==> src/rtl/alu_seq_ctrl_if.sv <==
// Bus bundle between the ALU sequencer and its environment: opcode input,
// step button, ALU completion flag, and the registered control outputs.
interface alu_seq_ctrl_if #(
  parameter int DATA_W  = 4,
  parameter int NUM_OPS = 5
) ();
  logic [DATA_W-1:0]  Datain;
  logic               readNext;
  logic               op_done;
  logic               ldA;
  logic               ldB;
  logic [NUM_OPS-1:0] op_en;
  logic               busy;
  logic               done;
  logic               err;

  // environment side: drives opcode/button/completion, observes controls
  modport master (
    output Datain, readNext, op_done,
    input  ldA, ldB, op_en, busy, done, err
  );

  // sequencer side
  modport slave (
    input  Datain, readNext, op_done,
    output ldA, ldB, op_en, busy, done, err
  );
endinterface

==> src/rtl/alu_seq_ctrl.sv <==
// Button-stepped ALU sequencer: load A, load B, fetch opcode, decode,
// then run one operation until op_done or timeout. All outputs registered.
module alu_seq_ctrl #(
  parameter int DATA_W     = 4,
  parameter int NUM_OPS    = 5,
  parameter int OP_TIMEOUT = 15
) (
  input  logic          clk,
  input  logic          reset,
  alu_seq_ctrl_if.slave bus
);

  typedef enum logic [2:0] {WAIT_A, WAIT_B, WAIT_OP, DECODE, EXEC} state_e;

  localparam logic [7:0]        TMO    = 8'(OP_TIMEOUT);
  localparam logic [DATA_W-1:0] MAX_OP = DATA_W'(NUM_OPS);

  state_e              state_q, state_d;
  logic                s1_q, s2_q, s3_q, s1_d, s2_d, s3_d;
  logic                step;
  logic [DATA_W-1:0]   opcode_q, opcode_d;
  logic [7:0]          cnt_q, cnt_d;
  logic                lda_q, lda_d, ldb_q, ldb_d;
  logic [NUM_OPS-1:0]  op_en_q, op_en_d, dec_onehot;
  logic                busy_q, busy_d, done_q, done_d, err_q, err_d;
  logic                op_legal;

  // button synchronizer plus history flop; a step is the rising edge of s2
  always_comb begin
    s1_d = bus.readNext;
    s2_d = s1_q;
    s3_d = s2_q;
  end

  assign step = s2_q & ~s3_q;

  // opcode k+1 selects enable bit k; 0 and anything above NUM_OPS are illegal
  always_comb begin
    op_legal = (opcode_q != '0) && (opcode_q <= MAX_OP);
    dec_onehot = '0;
    for (int k = 0; k < NUM_OPS; k++) dec_onehot[k] = (opcode_q == DATA_W'(k + 1));
  end

  // next-state and registered-output computation
  always_comb begin
    state_d  = state_q;
    opcode_d = opcode_q;
    cnt_d    = cnt_q;
    lda_d    = 1'b0;
    ldb_d    = 1'b0;
    op_en_d  = op_en_q;
    done_d   = 1'b0;
    err_d    = err_q;
    case (state_q)
      WAIT_A: if (step) begin
        lda_d   = 1'b1;
        err_d   = 1'b0;
        state_d = WAIT_B;
      end
      WAIT_B: if (step) begin
        ldb_d   = 1'b1;
        state_d = WAIT_OP;
      end
      WAIT_OP: if (step) begin
        opcode_d = bus.Datain;
        state_d  = DECODE;
      end
      DECODE: begin
        if (op_legal) begin
          op_en_d = dec_onehot;
          cnt_d   = 8'd1;
          state_d = EXEC;
        end else begin
          err_d   = 1'b1;
          state_d = WAIT_A;
        end
      end
      EXEC: begin
        // completion takes priority over a coincident timeout
        if (bus.op_done) begin
          op_en_d = '0;
          done_d  = 1'b1;
          cnt_d   = '0;
          state_d = WAIT_A;
        end else if (cnt_q == TMO) begin
          op_en_d = '0;
          err_d   = 1'b1;
          cnt_d   = '0;
          state_d = WAIT_A;
        end else begin
          cnt_d = cnt_q + 8'd1;
        end
      end
      default: begin
        op_en_d = '0;
        state_d = WAIT_A;
      end
    endcase
    busy_d = (state_d == DECODE) || (state_d == EXEC);
  end

  // state and output registers; synchronizer resets high so a held button
  // across reset release does not produce a step
  always_ff @(posedge clk) begin
    if (!reset) begin
      state_q  <= WAIT_A;
      s1_q     <= 1'b1;
      s2_q     <= 1'b1;
      s3_q     <= 1'b1;
      opcode_q <= '0;
      cnt_q    <= '0;
      lda_q    <= 1'b0;
      ldb_q    <= 1'b0;
      op_en_q  <= '0;
      busy_q   <= 1'b0;
      done_q   <= 1'b0;
      err_q    <= 1'b0;
    end else begin
      state_q  <= state_d;
      s1_q     <= s1_d;
      s2_q     <= s2_d;
      s3_q     <= s3_d;
      opcode_q <= opcode_d;
      cnt_q    <= cnt_d;
      lda_q    <= lda_d;
      ldb_q    <= ldb_d;
      op_en_q  <= op_en_d;
      busy_q   <= busy_d;
      done_q   <= done_d;
      err_q    <= err_d;
    end
  end

  assign bus.ldA   = lda_q;
  assign bus.ldB   = ldb_q;
  assign bus.op_en = op_en_q;
  assign bus.busy  = busy_q;
  assign bus.done  = done_q;
  assign bus.err   = err_q;

endmodule

==> src/flat_wrapper.sv <==
// flat-port wrapper written by rule: the top's interface ports become plain ports
module alu_seq_ctrl_flat 
#(
  parameter int DATA_W     = 4,
  parameter int NUM_OPS    = 5,
  parameter int OP_TIMEOUT = 15
)
  (clk, reset, bus_Datain, bus_readNext, bus_op_done, bus_ldA, bus_ldB, bus_op_en, bus_busy, bus_done, bus_err);
  alu_seq_ctrl_if #(.DATA_W(DATA_W), .NUM_OPS(NUM_OPS)) bus_i ();
  input  logic clk;
  input  logic reset;
  input wire logic [$bits(bus_i.Datain)-1:0] bus_Datain;
  input wire logic [$bits(bus_i.readNext)-1:0] bus_readNext;
  input wire logic [$bits(bus_i.op_done)-1:0] bus_op_done;
  output wire logic [$bits(bus_i.ldA)-1:0] bus_ldA;
  output wire logic [$bits(bus_i.ldB)-1:0] bus_ldB;
  output wire logic [$bits(bus_i.op_en)-1:0] bus_op_en;
  output wire logic [$bits(bus_i.busy)-1:0] bus_busy;
  output wire logic [$bits(bus_i.done)-1:0] bus_done;
  output wire logic [$bits(bus_i.err)-1:0] bus_err;
  assign bus_i.Datain = bus_Datain;
  assign bus_i.readNext = bus_readNext;
  assign bus_i.op_done = bus_op_done;
  assign bus_ldA = bus_i.ldA;
  assign bus_ldB = bus_i.ldB;
  assign bus_op_en = bus_i.op_en;
  assign bus_busy = bus_i.busy;
  assign bus_done = bus_i.done;
  assign bus_err = bus_i.err;
  alu_seq_ctrl #(.DATA_W(DATA_W), .NUM_OPS(NUM_OPS), .OP_TIMEOUT(OP_TIMEOUT)) u_core (.clk(clk), .reset(reset), .bus(bus_i));
endmodule
==> config.mk <==
export PLATFORM = ihp-sg13g2
export DESIGN_NAME = alu_seq_ctrl_flat
export DESIGN_NICKNAME = d
export VERILOG_FILES = /design/src/rtl/alu_seq_ctrl_if.sv /design/src/rtl/alu_seq_ctrl.sv /design/src/flat_wrapper.sv
export SDC_FILE = /design/constraint.sdc
export NUM_CORES = 1
export LEC_CHECK = 0
export ABC_AREA = 1
export BUFFER_PORTS_ARGS = -buffer_cell sg13g2_buf_2
export CORE_MARGIN = 24
export CORE_UTILIZATION = 38
export DETAILED_ROUTE_END_ITERATION = 7
export GPL_TIMING_DRIVEN = 0
export MAX_ROUTING_LAYER = Metal4
export PLACE_DENSITY = 0.66
export SYNTH_ARGS = -nofsm -noshare
export SYNTH_HDL_FRONTEND = slang
export SYNTH_SLANG_ARGS = --single-unit
==> constraint.sdc <==
create_clock -name clk -period 2.5 [get_ports clk]
set_clock_uncertainty 0.05 [all_clocks]
set_input_delay 0.5 -clock clk [delete_from_list [all_inputs] [get_ports clk]]
set_output_delay 0.5 -clock clk [all_outputs]
set_load 0.01 [all_outputs]
==> results.md, run 1 <==
- Status: finished clean
- WP buf/inv: 5
- Gr ovfl total: 0
- Clock Power Share: 21.0%
- Hpwl dp: approximately 3200 µm
- Max Transition Viols Final: 0
- Total Routing Usage GR: about 5.0%
- Syn_area_per_cell: between 10 and 15 µm²
- Worst R2R End: u_core.cnt_q[4]
- Setup TNS Final: 0 ns
- Core Rows: 20
- Max rail drop VDD: ~0.0022 V
- RSZ-0062 raised after global routing: no
- DR WL Metal4: approximately 44 µm
- Slew HR: between 90% and 100%
- Internal Pwr Total: 0.682 mW
- Hold path cells: 1
- Crit Path Category: primary input to register
- I/O Buffers: 17
- CP arrival: between 1 and 1.5 ns
- Initial Utilization: about 40%
- Clk root buf: buf_4
- Max-fanout violation count: 0
- Critical path's top delay family: buffers and inverters
- # diodes: 0
- Vias per Instance: around 5.0
- Fin crit share: a little over half
- Well Taps: 0
- Synth Flop Type: dfrbpq_1
- CP max stage cell: buf_1
- FF-to-FF path depth: 7
- Synth cell types: 25
- Clock-pin transition on the worst setup and hold timing paths: approximately 0.05 ns
- First-pass GRT wire length: 6630 µm
- Initial antenna violation count: 0
- Num CTS Buffers: 5
- Max stage delay on crit path: between 0.2 and 0.25 ns
- Cts repair resizes: 0
- Die X: around 130 µm
- Vias in the first global route: 1,181
- Gpl congestion: about 0.56
- Final setup viols: 0
- DRT Wirelength: roughly 4000 µm
- Top-count cell post-synth: nand2_1
- Nets@finish: between 200 and 250
- Minimum clock period: ~1.3 ns
- Fill cell count: 378
- Max-cap viol count: 0
- Mapped Area: around 0.0025 mm²
- WHS: 0.241 ns
- Sw frac: a little over an eighth
- Worst Hold End: u_core.s2_q
- Worst-skew pair later-pin latency: between 0.15 and 0.2 ns
- Max Fanout on Critical Path: 8
- Post-Syn Instances: between 150 and 200
- Design area: 0.00298 mm²
- Critical path's most frequent cell: buf_1
- Worst setup SP type: primary input
- Top post-synthesis cells by count: 39 x nand2_1, 28 x dfrbpq_1, 23 x nor2_1, 19 x inv_1, 14 x nand3_1
- Clock Path Buffers: 2
- DR pass1 iterations: 4
- Core area: 0.00613 mm²
- Area share of the largest cell type after synthesis: between 50 and 60%
- Post-CTS Setup Bufs: 0
- Worst slew pin tran: around 0.22 ns
- Dpl cells: 219
- Area leader, netlist: dfrbpq_1
- Wire length per cell: between 15 and 20 µm
- Antenna Violating Nets Remaining: 0
- Power share of the combinational group: under 10%
- F_max: roughly 750 MHz
- H-tree depth: 2
- Drt first-iter violations: slightly above 40
- Syn. warnings: 1
- Critical-path cell list: buf_2 -> buf_1 -> buf_1 -> buf_2 -> buf_1 -> and3_1
- DRC: 0
- Sequential Power Share: 76.4%
- Area post-placement: a little under 0.003 mm²
- Pleak: roughly 210 nW
- R2r setup slk: between 1 and 1.5 ns
- I/O Pins: 18
- WL Metal2: between 2000 and 2500 µm
- Req. time, crit path: ~2.5 ns
- Power density cells: approximately 260 mW/mm²
- Post-synthesis sequential area ratio: 54.3%
- Vias: 1,128
- Largest net degree at the start of global routing: 9
- Final hold vios: 0
- Hold crit path type: register to register
- CTS tree: built
- Area delta synth->final: 17.9%
- Psw: 0.107 mW
- DR WL Metal3: around 1600 µm
- DIE AREA: 0.0168 mm²
- Yosys reg bits: 28
- Hold buffer count at cts: 0
- Hold path startpoint: u_core.s1_q
- Clock sink count: 28
- FF-to-FF Start: u_core.state_q[0]
- Chip Height: 130 µm
- Final Non-Filler Cells: 224
- Layout cell share with drive strength beyond 1: between 10% and 20%
- Final Util: between 40% and 50%
- Synth top area cells: dfrbpq_1 54%, nand2_1 11%, nor2_1 6.6%
- Worst Setup End Kind: register
power by group through the flow:
stage | logic [mW] | clock network [mW] | registers, mW
after floorplan | 0.0116 | 0 | 0.611
after detailed placement | 0.0202 | 0 | 0.611
after global placement | 0.0183 | 0 | 0.611
after CTS | 0.0202 | 0.173 | 0.602
after global routing | 0.0237 | 0.188 | 0.601
final | 0.0206 | 0.166 | 0.602
logic make-up after synthesis:
family	Yosys count	synth area share, %
AND/OR/NAND/NOR	95	30.7
AO/OA/AOI/OAI	22	8.19
buffers and inverters	24	5.89
XOR/XNOR	1	0.575
other	1	0.287
flip-flops	28	54.3
metal layers:
layer   vias up  part of all wire [%]  global-route usage (%)
Metal1      649                     -                       -
Metal2      470                    58                    9.63
Metal3        9                    41                    5.19
Metal4        0                   1.1                       0
Metal5        -                     0                       -
placed cells by master (no fill, tap or decap):
| cell type | instances |
|---|---|
| nor3_2 | 1 |
| inv_2 | 1 |
| nand2_2 | 2 |
| nor4_1 | 1 |
| a21oi_1 | 11 |
| inv_1 | 19 |
| nor2_2 | 3 |
| xnor2_1 | 1 |
| nor2_1 | 23 |
| a21o_1 | 1 |
| nor2b_1 | 3 |
| nand3_1 | 14 |
| a22oi_1 | 2 |
| nand2_1 | 39 |
| nor3_1 | 1 |
| inv_4 | 2 |
| and2_1 | 1 |
| buf_2 | 18 |
| nand2b_1 | 3 |
| and3_1 | 1 |
| dfrbpq_1 | 28 |
| tiehi | 28 |
| o21ai_1 | 8 |
| nand4_1 | 3 |
| buf_4 | 5 |
| buf_1 | 5 |
final cells by class:
cell class,instances,area [µm²],area share [%]
flip-flops and latches,28,1370,46.1
repair buffers,21,183,6.15
tie cells,28,203,6.83
inverters,22,132,4.45
multi-input cells,118,998,33.5
plain buffers,2,16.3,0.548
clock buffers,5,72.6,2.44
state kept, by name, indices dropped and copies added, names as in the netlist:
| register | count |
|---|---|
| u_core.cnt_q | 8 |
| u_core.bus.done | 1 |
| u_core.state_q | 3 |
| u_core.opcode_q | 4 |
| u_core.s3_q | 1 |
| u_core.bus.ldA | 1 |
| u_core.bus.busy | 1 |
| u_core.bus.op_en | 5 |
| u_core.bus.err | 1 |
| u_core.bus.ldB | 1 |
| u_core.s2_q | 1 |
| u_core.s1_q | 1 |
worst max path at each step:
stage                            from         endpoint  slack (ns)  cells past startpoint
after CTS                       reset  u_core.cnt_q[6]        1.14                      7
after global routing            reset  u_core.cnt_q[4]        1.08                      7
after floorplan           bus_op_done  u_core.cnt_q[4]        1.38                      5
after global placement    bus_op_done  u_core.cnt_q[4]        1.19                      6
final                           reset  u_core.bus.done        1.16                      6
after detailed placement        reset  u_core.cnt_q[6]        0.94                      7
metrics by stage:
stage,power [mW],worst slack (ns)
6_report,0.789,1.16
5_1_grt,0.813,1.08
4_1_cts,0.795,1.14
3_5_place_dp,0.631,0.936
3_3_place_gp,0.629,1.19
2_1_floorplan,0.622,1.38
worst register-to-register path: stages (launching register included):
cell	delay [ns]
dfrbpq_1	0.25
inv_4	0.04
nand3_1	0.14
nor2_2	0.20
nand2_2	0.17
o21ai_1	0.12
nand2_1	0.08
nor2_2	0.05
(Power assumes the default switching activity.)
==> run 2: changes to the inputs <==
==> constraint.sdc (replaced) <==
create_clock -name clk -period 1.37 [get_ports clk]
set_clock_uncertainty 0.05 [all_clocks]
set_input_delay 0.274 -clock clk [delete_from_list [all_inputs] [get_ports clk]]
set_output_delay 0.274 -clock clk [all_outputs]
set_load 0.01 [all_outputs]
==> run 2 against run 1 <==
- combinational power rose by 81%
- sequential share of layout area fell by 0.66 points
- via count rose by 3.4%
- critical endpoint is now u_core.cnt_q[4]
- largest power group unchanged
- first-iteration DRC count rose by 4.9%
- final cell count rose by 2.7%
- count of clock-buffer cells in the layout did not move
- highest routed layer unchanged
- utilization rose by 0.71 points
- sequential power rose by 83%
==> results.md, run 2 (synthesis gave the netlist of run 1 again) <==
- Status: finished clean
- Max Transition Viols Final: 0 (unchanged)
- Grt Metal4 use: 0% (unchanged)
- Initial antenna violation count: 0 (unchanged)
- Clock sink count: 28 (unchanged)
- Layout cell share with drive strength beyond 1: 13.9% (-0.37 points)
- Wire length per cell: 17.8 µm (-0.13%)
- Final hold vios: 0 (unchanged)
- Most frequent cells in the layout: 39 x nand2_1, 28 x dfrbpq_1, 28 x tiehi
- H-tree depth: 2 (unchanged)
- Max-cap viol count: 0 (unchanged)
- Hold buffer count at cts: 0 (unchanged)
- Cts repair resizes: 0 (unchanged)
- Slew HR: 91.3% (about the same)
- F_max: approximately 850 MHz
- GR Metal2 Demand/Resource: 9.63% (unchanged)
- FF-to-FF Start: u_core.state_q[0]
- Worst Setup End Kind: register
- I/O Buffers: 17 (unchanged)
- Final Power: 1.44 mW (+82%)
- Well Taps: 0 (unchanged)
- Core area: 0.00613 mm² (unchanged)
- Clk root buf: buf_4
- Pleak: 203 nW (-1.2%)
- Gr ovfl total: 0 (unchanged)
- DR pass1 iterations: 4 (unchanged)
- CP arrival: 1.21 ns (-0.16 ns)
- Max Fanout on Critical Path: 8 (unchanged)
- Post-CTS Setup Bufs: 0 (unchanged)
- Worst R2R End: u_core.cnt_q[4]
- Vias per Instance: 5.07 (+0.67%)
- Req. time, crit path: 1.40 ns (-1.13 ns)
- Worst slew pin tran: 0.218 ns (+0.000665 ns)
- Chip Height: 130 µm (unchanged)
- Clock Path Buffers: 2 (unchanged)
- Max-fanout violation count: 0 (unchanged)
- Hold path startpoint: bus_readNext
- Hold path cells: 2 (+1)
- Nets@finish: 240 (+2.6%)
- Hpwl dp: 3240 µm (unchanged)
- Commonest non-fill, non-tap cell in the layout: nand2_1
- Worst Hold End: u_core.s1_q
- Core Rows: 20 (unchanged)
- Largest register by flop count: u_core.cnt_q
- Worst-skew pair later-pin latency: 0.19 ns (about the same)
- Largest net degree at the start of global routing: 9 (unchanged)
- Max rail drop VDD: 0.00465 V (+110%)
- Power density cells: 476 mW/mm² (+80%)
- Hold crit path type: primary input to register
- Crit Path Category: register to register
- DRC: 0 (unchanged)
- DIE AREA: 0.0168 mm² (unchanged)
- Num CTS Buffers: 5 (unchanged)
- Die X: 130 µm (unchanged)
- I/O Pins: 18 (unchanged)
- Area delta synth->final: 19.6%
- Gpl congestion: 0.559 (unchanged)
- Busiest layer in global routing: Metal2
- Fin crit share: a little under nine tenths
- Worst setup SP type: register
- Total Routing Usage GR: 4.96% (unchanged)
- Clock-pin transition on the worst setup and hold timing paths: 0.05 ns (about the same)
- Initial Utilization: 41.2% (unchanged)
- Drt first-iter violations: 43 (+4.9%)
- Metal3 global-route usage: 5.19% (unchanged)
- Vias in the first global route: 1,181 (unchanged)
- # diodes: 0 (unchanged)
- Setup TNS Final: 0 ns (unchanged)
- Final setup viols: 0 (unchanged)
- Minimum clock period: 1.18 ns
- Vias: 1,166 (+3.4%)
- First-pass GRT wire length: 6630 µm (unchanged)
- CTS tree: built
- FF-to-FF path depth: 7 (unchanged)
- RSZ-0062 raised after global routing: no
- Antenna Violating Nets Remaining: 0 (unchanged)
- R2r setup slk: 0.19 ns (-1.10 ns)
- DRT Wirelength: 4100 µm (+2.5%)
- Max reg flops: 8 (unchanged)
[run 2: layout make-up]
class / instances / area, µm²
sequential: 28 / 1370
inverter: 22 / 132
buffer: 2 / 16.3
timing repair buffer: 27 / 227
multi-input combinational: 118 / 998
clock buffer: 5 / 72.6
fill: 378 / 3110
tie: 28 / 203
[run 2: routing by layer]
| layer | up-vias | wire length, µm |
|---|---|---|
| Metal5 | - | 0 |
| Metal1 | 663 | - |
| Metal3 | 14 | 1650 |
| Metal4 | 0 | 75 |
| Metal2 | 489 | 2370 |
[run 2: report_power, final]
| group | total (mW) | switching (mW) | internal [mW] |
|---|---|---|---|
| registers | 1.10 | 0.00207 | 1.10 |
| logic | 0.0372 | 0.0249 | 0.0123 |
| clock network | 0.302 | 0.167 | 0.135 |
| total | 1.44 | 0.194 | 1.24 |
[run 2: stage by stage]
stage	worst slack, ns	hold slack, ns	util [%]	instance area [µm²]	instances
after detailed placement	0.0318	0.218	47.4	2900	219
after CTS	0.146	0.195	48.6	2980	224
after floorplan	0.349	0.203	-	2720	198
final	0.188	0.194	49.3	3020	230
after global placement	0.184	0.207	46.9	2880	215
after global routing	0.0407	0.197	49.3	3020	230
[run 2: how the worst max path moves through the flow]
stage                 endpoint  slack [ns]  cells past startpoint               from
2_1_floorplan  u_core.cnt_q[4]        0.35                      7  u_core.state_q[0]
3_3_place_gp   u_core.cnt_q[4]        0.18                      7  u_core.state_q[0]
3_5_place_dp   u_core.cnt_q[6]        0.03                      7              reset
4_1_cts        u_core.cnt_q[4]        0.15                      7  u_core.state_q[0]
5_1_grt        u_core.cnt_q[4]        0.04                      7  u_core.state_q[0]
6_report       u_core.cnt_q[4]        0.19                      7  u_core.state_q[0]
[run 2: critical path, cell delays in order (launching register included)]
cell	delay (ns)
dfrbpq_1	0.25
inv_4	0.04
nand3_1	0.14
nor2_2	0.18
nand2_2	0.16
o21ai_1	0.12
nand2_1	0.08
nor2_2	0.05
==> run 3: changes to the inputs <==
--- a/config.mk
+++ b/config.mk
@@ -8,11 +8,12 @@
 export ABC_AREA = 1
 export BUFFER_PORTS_ARGS = -buffer_cell sg13g2_buf_2
 export CORE_MARGIN = 24
-export CORE_UTILIZATION = 38
+export CORE_UTILIZATION = 40
 export DETAILED_ROUTE_END_ITERATION = 7
 export GPL_TIMING_DRIVEN = 0
 export MAX_ROUTING_LAYER = Metal4
-export PLACE_DENSITY = 0.66
+export PLACE_DENSITY = 0.69
+export REMOVE_ABC_BUFFERS = 1
 export SYNTH_ARGS = -nofsm -noshare
 export SYNTH_HDL_FRONTEND = slang
 export SYNTH_SLANG_ARGS = --single-unit
==> run 3 against run 2 <==
- combinational power shrank 7.3%
- die area decreased by 3.2%
- sequential power hardly changed
- final cell count fell by 3.0%
- hold slack got worse by 0.0097 ns
- total power decreased by 0.95%
- worst setup slack got worse by 0.027 ns
- design area is 1.7% lower
- count of clock-buffer cells in the layout unchanged
- sequential cell count unchanged
- routed wire length is 11% lower
- critical endpoint unchanged
- largest cell class unchanged
==> results.md, run 3 (synthesis gave the netlist of run 1 again) <==
- Vias: 1,115 (-4.4%)
- I/O Buffers: 17 (unchanged)
- Clock sink count: 28 (unchanged)
- Sequential Power Share: 77.2% (+0.8 points)
- Status: finished clean
- Num CTS Buffers: 5 (unchanged)
- Gpl congestion: 0.595 (+6.5%)
- Minimum clock period: 1.21 ns (+0.0273 ns)
- Hold buffer count at cts: 0 (unchanged)
- Drt first-iter violations: 41 (-4.7%)
- Cts repair resizes: 0 (unchanged)
- Max Fanout on Critical Path: 8 (unchanged)
- DR pass1 iterations: 4 (unchanged)
- CP max stage cell: dfrbpq_1
- Hold crit path type: primary input to register
- Critical path depth: 7 (unchanged)
- Largest net degree at the start of global routing: 9 (unchanged)
- Dpl cells: 218 (-0.46%)
- Chip Height: 127 µm (-1.6%)
- DR WL Metal3: 1440 µm (-13%)
- Psw: 0.181 mW (-6.9%)
- Max stage delay on crit path: 0.25 ns (about the same)
- Final setup viols: 0 (unchanged)
- Core Rows: 20 (unchanged)
- CP arrival: 1.23 ns (+0.02 ns)
- DR WL Metal4: 43 µm (-43%)
- I/O Pins: 18 (unchanged)
- Worst setup SP type: register
- # diodes: 0 (unchanged)
- DIE AREA: 0.0162 mm² (-3.2%)
- Worst Setup SP: u_core.state_q[0]
- Worst-skew pair later-pin latency: 0.19 ns (about the same)
- Core area: 0.00599 mm² (-2.4%)
- First-pass GRT wire length: 6020 µm (-9.2%)
- WL Metal2: 2160 µm (-9.1%)
- RSZ-0062 raised after global routing: no
- Max-cap viol count: 0 (unchanged)
- Clock-pin transition on the worst setup and hold timing paths: 0.05 ns (about the same)
- Internal Pwr Total: 1.24 mW (about the same)
- Vias per Instance: 5.00 (-1.4%)
- Wire length per cell: 16.3 µm (-8.5%)
- Total Routing Usage GR: 4.62% (-0.34 points)
- Area delta synth->final: 17.5%
- Initial Utilization: 42.2% (+1.0 points)
- Hold path startpoint: bus_readNext
- FF-to-FF Start: u_core.state_q[0]
- Pleak: 196 nW (-3.5%)
- Clk root buf: buf_4
- Worst Setup End Kind: register
- Well Taps: 0 (unchanged)
- Final worst slack: 0.160 ns (-0.0273 ns)
- Nets@finish: 233 (-2.9%)
- Layout cell share with drive strength beyond 1: 13.9% (about the same)
- Critical path's top delay family: simple AND/OR/NAND/NOR gates
- H-tree depth: 2 (unchanged)
- Sw frac: 12.7% (-0.81 points)
- GR Metal2 Demand/Resource: 8.96% (-0.66 points)
- Fin crit share: 88.3% (+2.0 points)
- Vias in the first global route: 1,100 (-6.9%)
- Max Transition Viols Final: 0 (unchanged)
- Clock Path Buffers: 2 (unchanged)
- Req. time, crit path: 1.39 ns (about the same)
- Setup TNS Final: 0 ns (unchanged)
- Grt Metal4 use: 0% (unchanged)
- Max reg flops: 8 (unchanged)
- Max rail drop VDD: 0.00314 V (-32%)
- FF-to-FF path depth: 7 (unchanged)
- Clock Power Share: 20.4% (-0.6 points)
- WHS: 0.185 ns (-0.00974 ns)
- Pre-CTS setup slack: 0.167 ns (+0.135 ns)
- Slew HR: 91.8% (+0.46 points)
- WP buf/inv: 1 (unchanged)
- Critical path's most frequent cell: nor2_2
- Busiest layer in global routing: Metal2
- DRT Wirelength: 3640 µm (-11%)
- Metal3 global-route usage: 4.83% (-0.36 points)
- Final Non-Filler Cells: 223 (-3.0%)
- Most frequent cells in the layout: 39 x nand2_1, 28 x dfrbpq_1, 28 x tiehi
- Antenna Violating Nets Remaining: 0 (unchanged)
- F_max: 827 MHz (-2.3%)
- Hpwl dp: 2980 µm (-8.1%)
- Max-fanout violation count: 0 (unchanged)
- Gr ovfl total: 0 (unchanged)
- Power share of the combinational group: 2.4% (-0.2 points)
- R2r setup slk: 0.16 ns (-0.03 ns)
- Commonest non-fill, non-tap cell in the layout: nand2_1
- Post-CTS Setup Bufs: 0 (unchanged)
- Initial antenna violation count: 0 (unchanged)
- Die X: 127 µm (-1.6%)
- Critical-path cell list: inv_4 -> nand3_1 -> nor2_2 -> nand2_2 -> o21ai_1 -> nand2_1 -> nor2_2
- CTS tree: built
- Worst slew pin tran: 0.207 ns (-0.0115 ns)
- Hold path cells: 2 (unchanged)
- Final hold vios: 0 (unchanged)
- Crit Path Category: register to register
- DRC: 0 (unchanged)
- Largest register by flop count: u_core.cnt_q
- Power density cells: 480 mW/mm² (+0.81%)
==> run 3: final timing paths <==
path / end
min reg2reg: u_core.s2_q
max: u_core.cnt_q[4]
min: u_core.s1_q
max reg2reg: u_core.cnt_q[4]
==> run 3: worst reg2reg max path, stage by stage, from the launching register on <==
cell	delay, ns
dfrbpq_1	0.25
inv_4	0.04
nand3_1	0.14
nor2_2	0.20
nand2_2	0.17
o21ai_1	0.12
nand2_1	0.08
nor2_2	0.05
==> run 3: area by class of cell <==
cell class	count	area [µm²]
Timing Repair Buffer	22	191
Multi-Input combinational cell	118	998
Tie cell	28	203
Fill cell	371	3020
Sequential cell	28	1370
Inverter	22	132
Clock buffer	5	72.6
==> run 3: routing by layer <==
metal / part of all wire [%] / up-vias
Metal3: 40 / 6
Metal4: 1.2 / 0
Metal2: 59 / 458
Metal1: - / 651
Metal5: 0 / -
==> run 3: power by group through the flow <==
stage          Sequential, mW  Combinational [mW]  Clock, mW
3_3_place_gp             1.11              0.0312          0
6_report                 1.10              0.0345      0.291
2_1_floorplan            1.11              0.0169          0
4_1_cts                  1.10              0.0339      0.309
3_5_place_dp             1.11              0.0338          0
5_1_grt                  1.10              0.0399      0.338
==> run 3: through the flow <==
stage	area, µm²	total power, mW	utilization [%]
2_1_floorplan	2710	1.13	-
3_3_place_gp	2860	1.15	47.8
3_5_place_dp	2900	1.15	48.4
4_1_cts	2970	1.44	49.6
5_1_grt	2970	1.48	49.6
6_report	2970	1.43	49.6
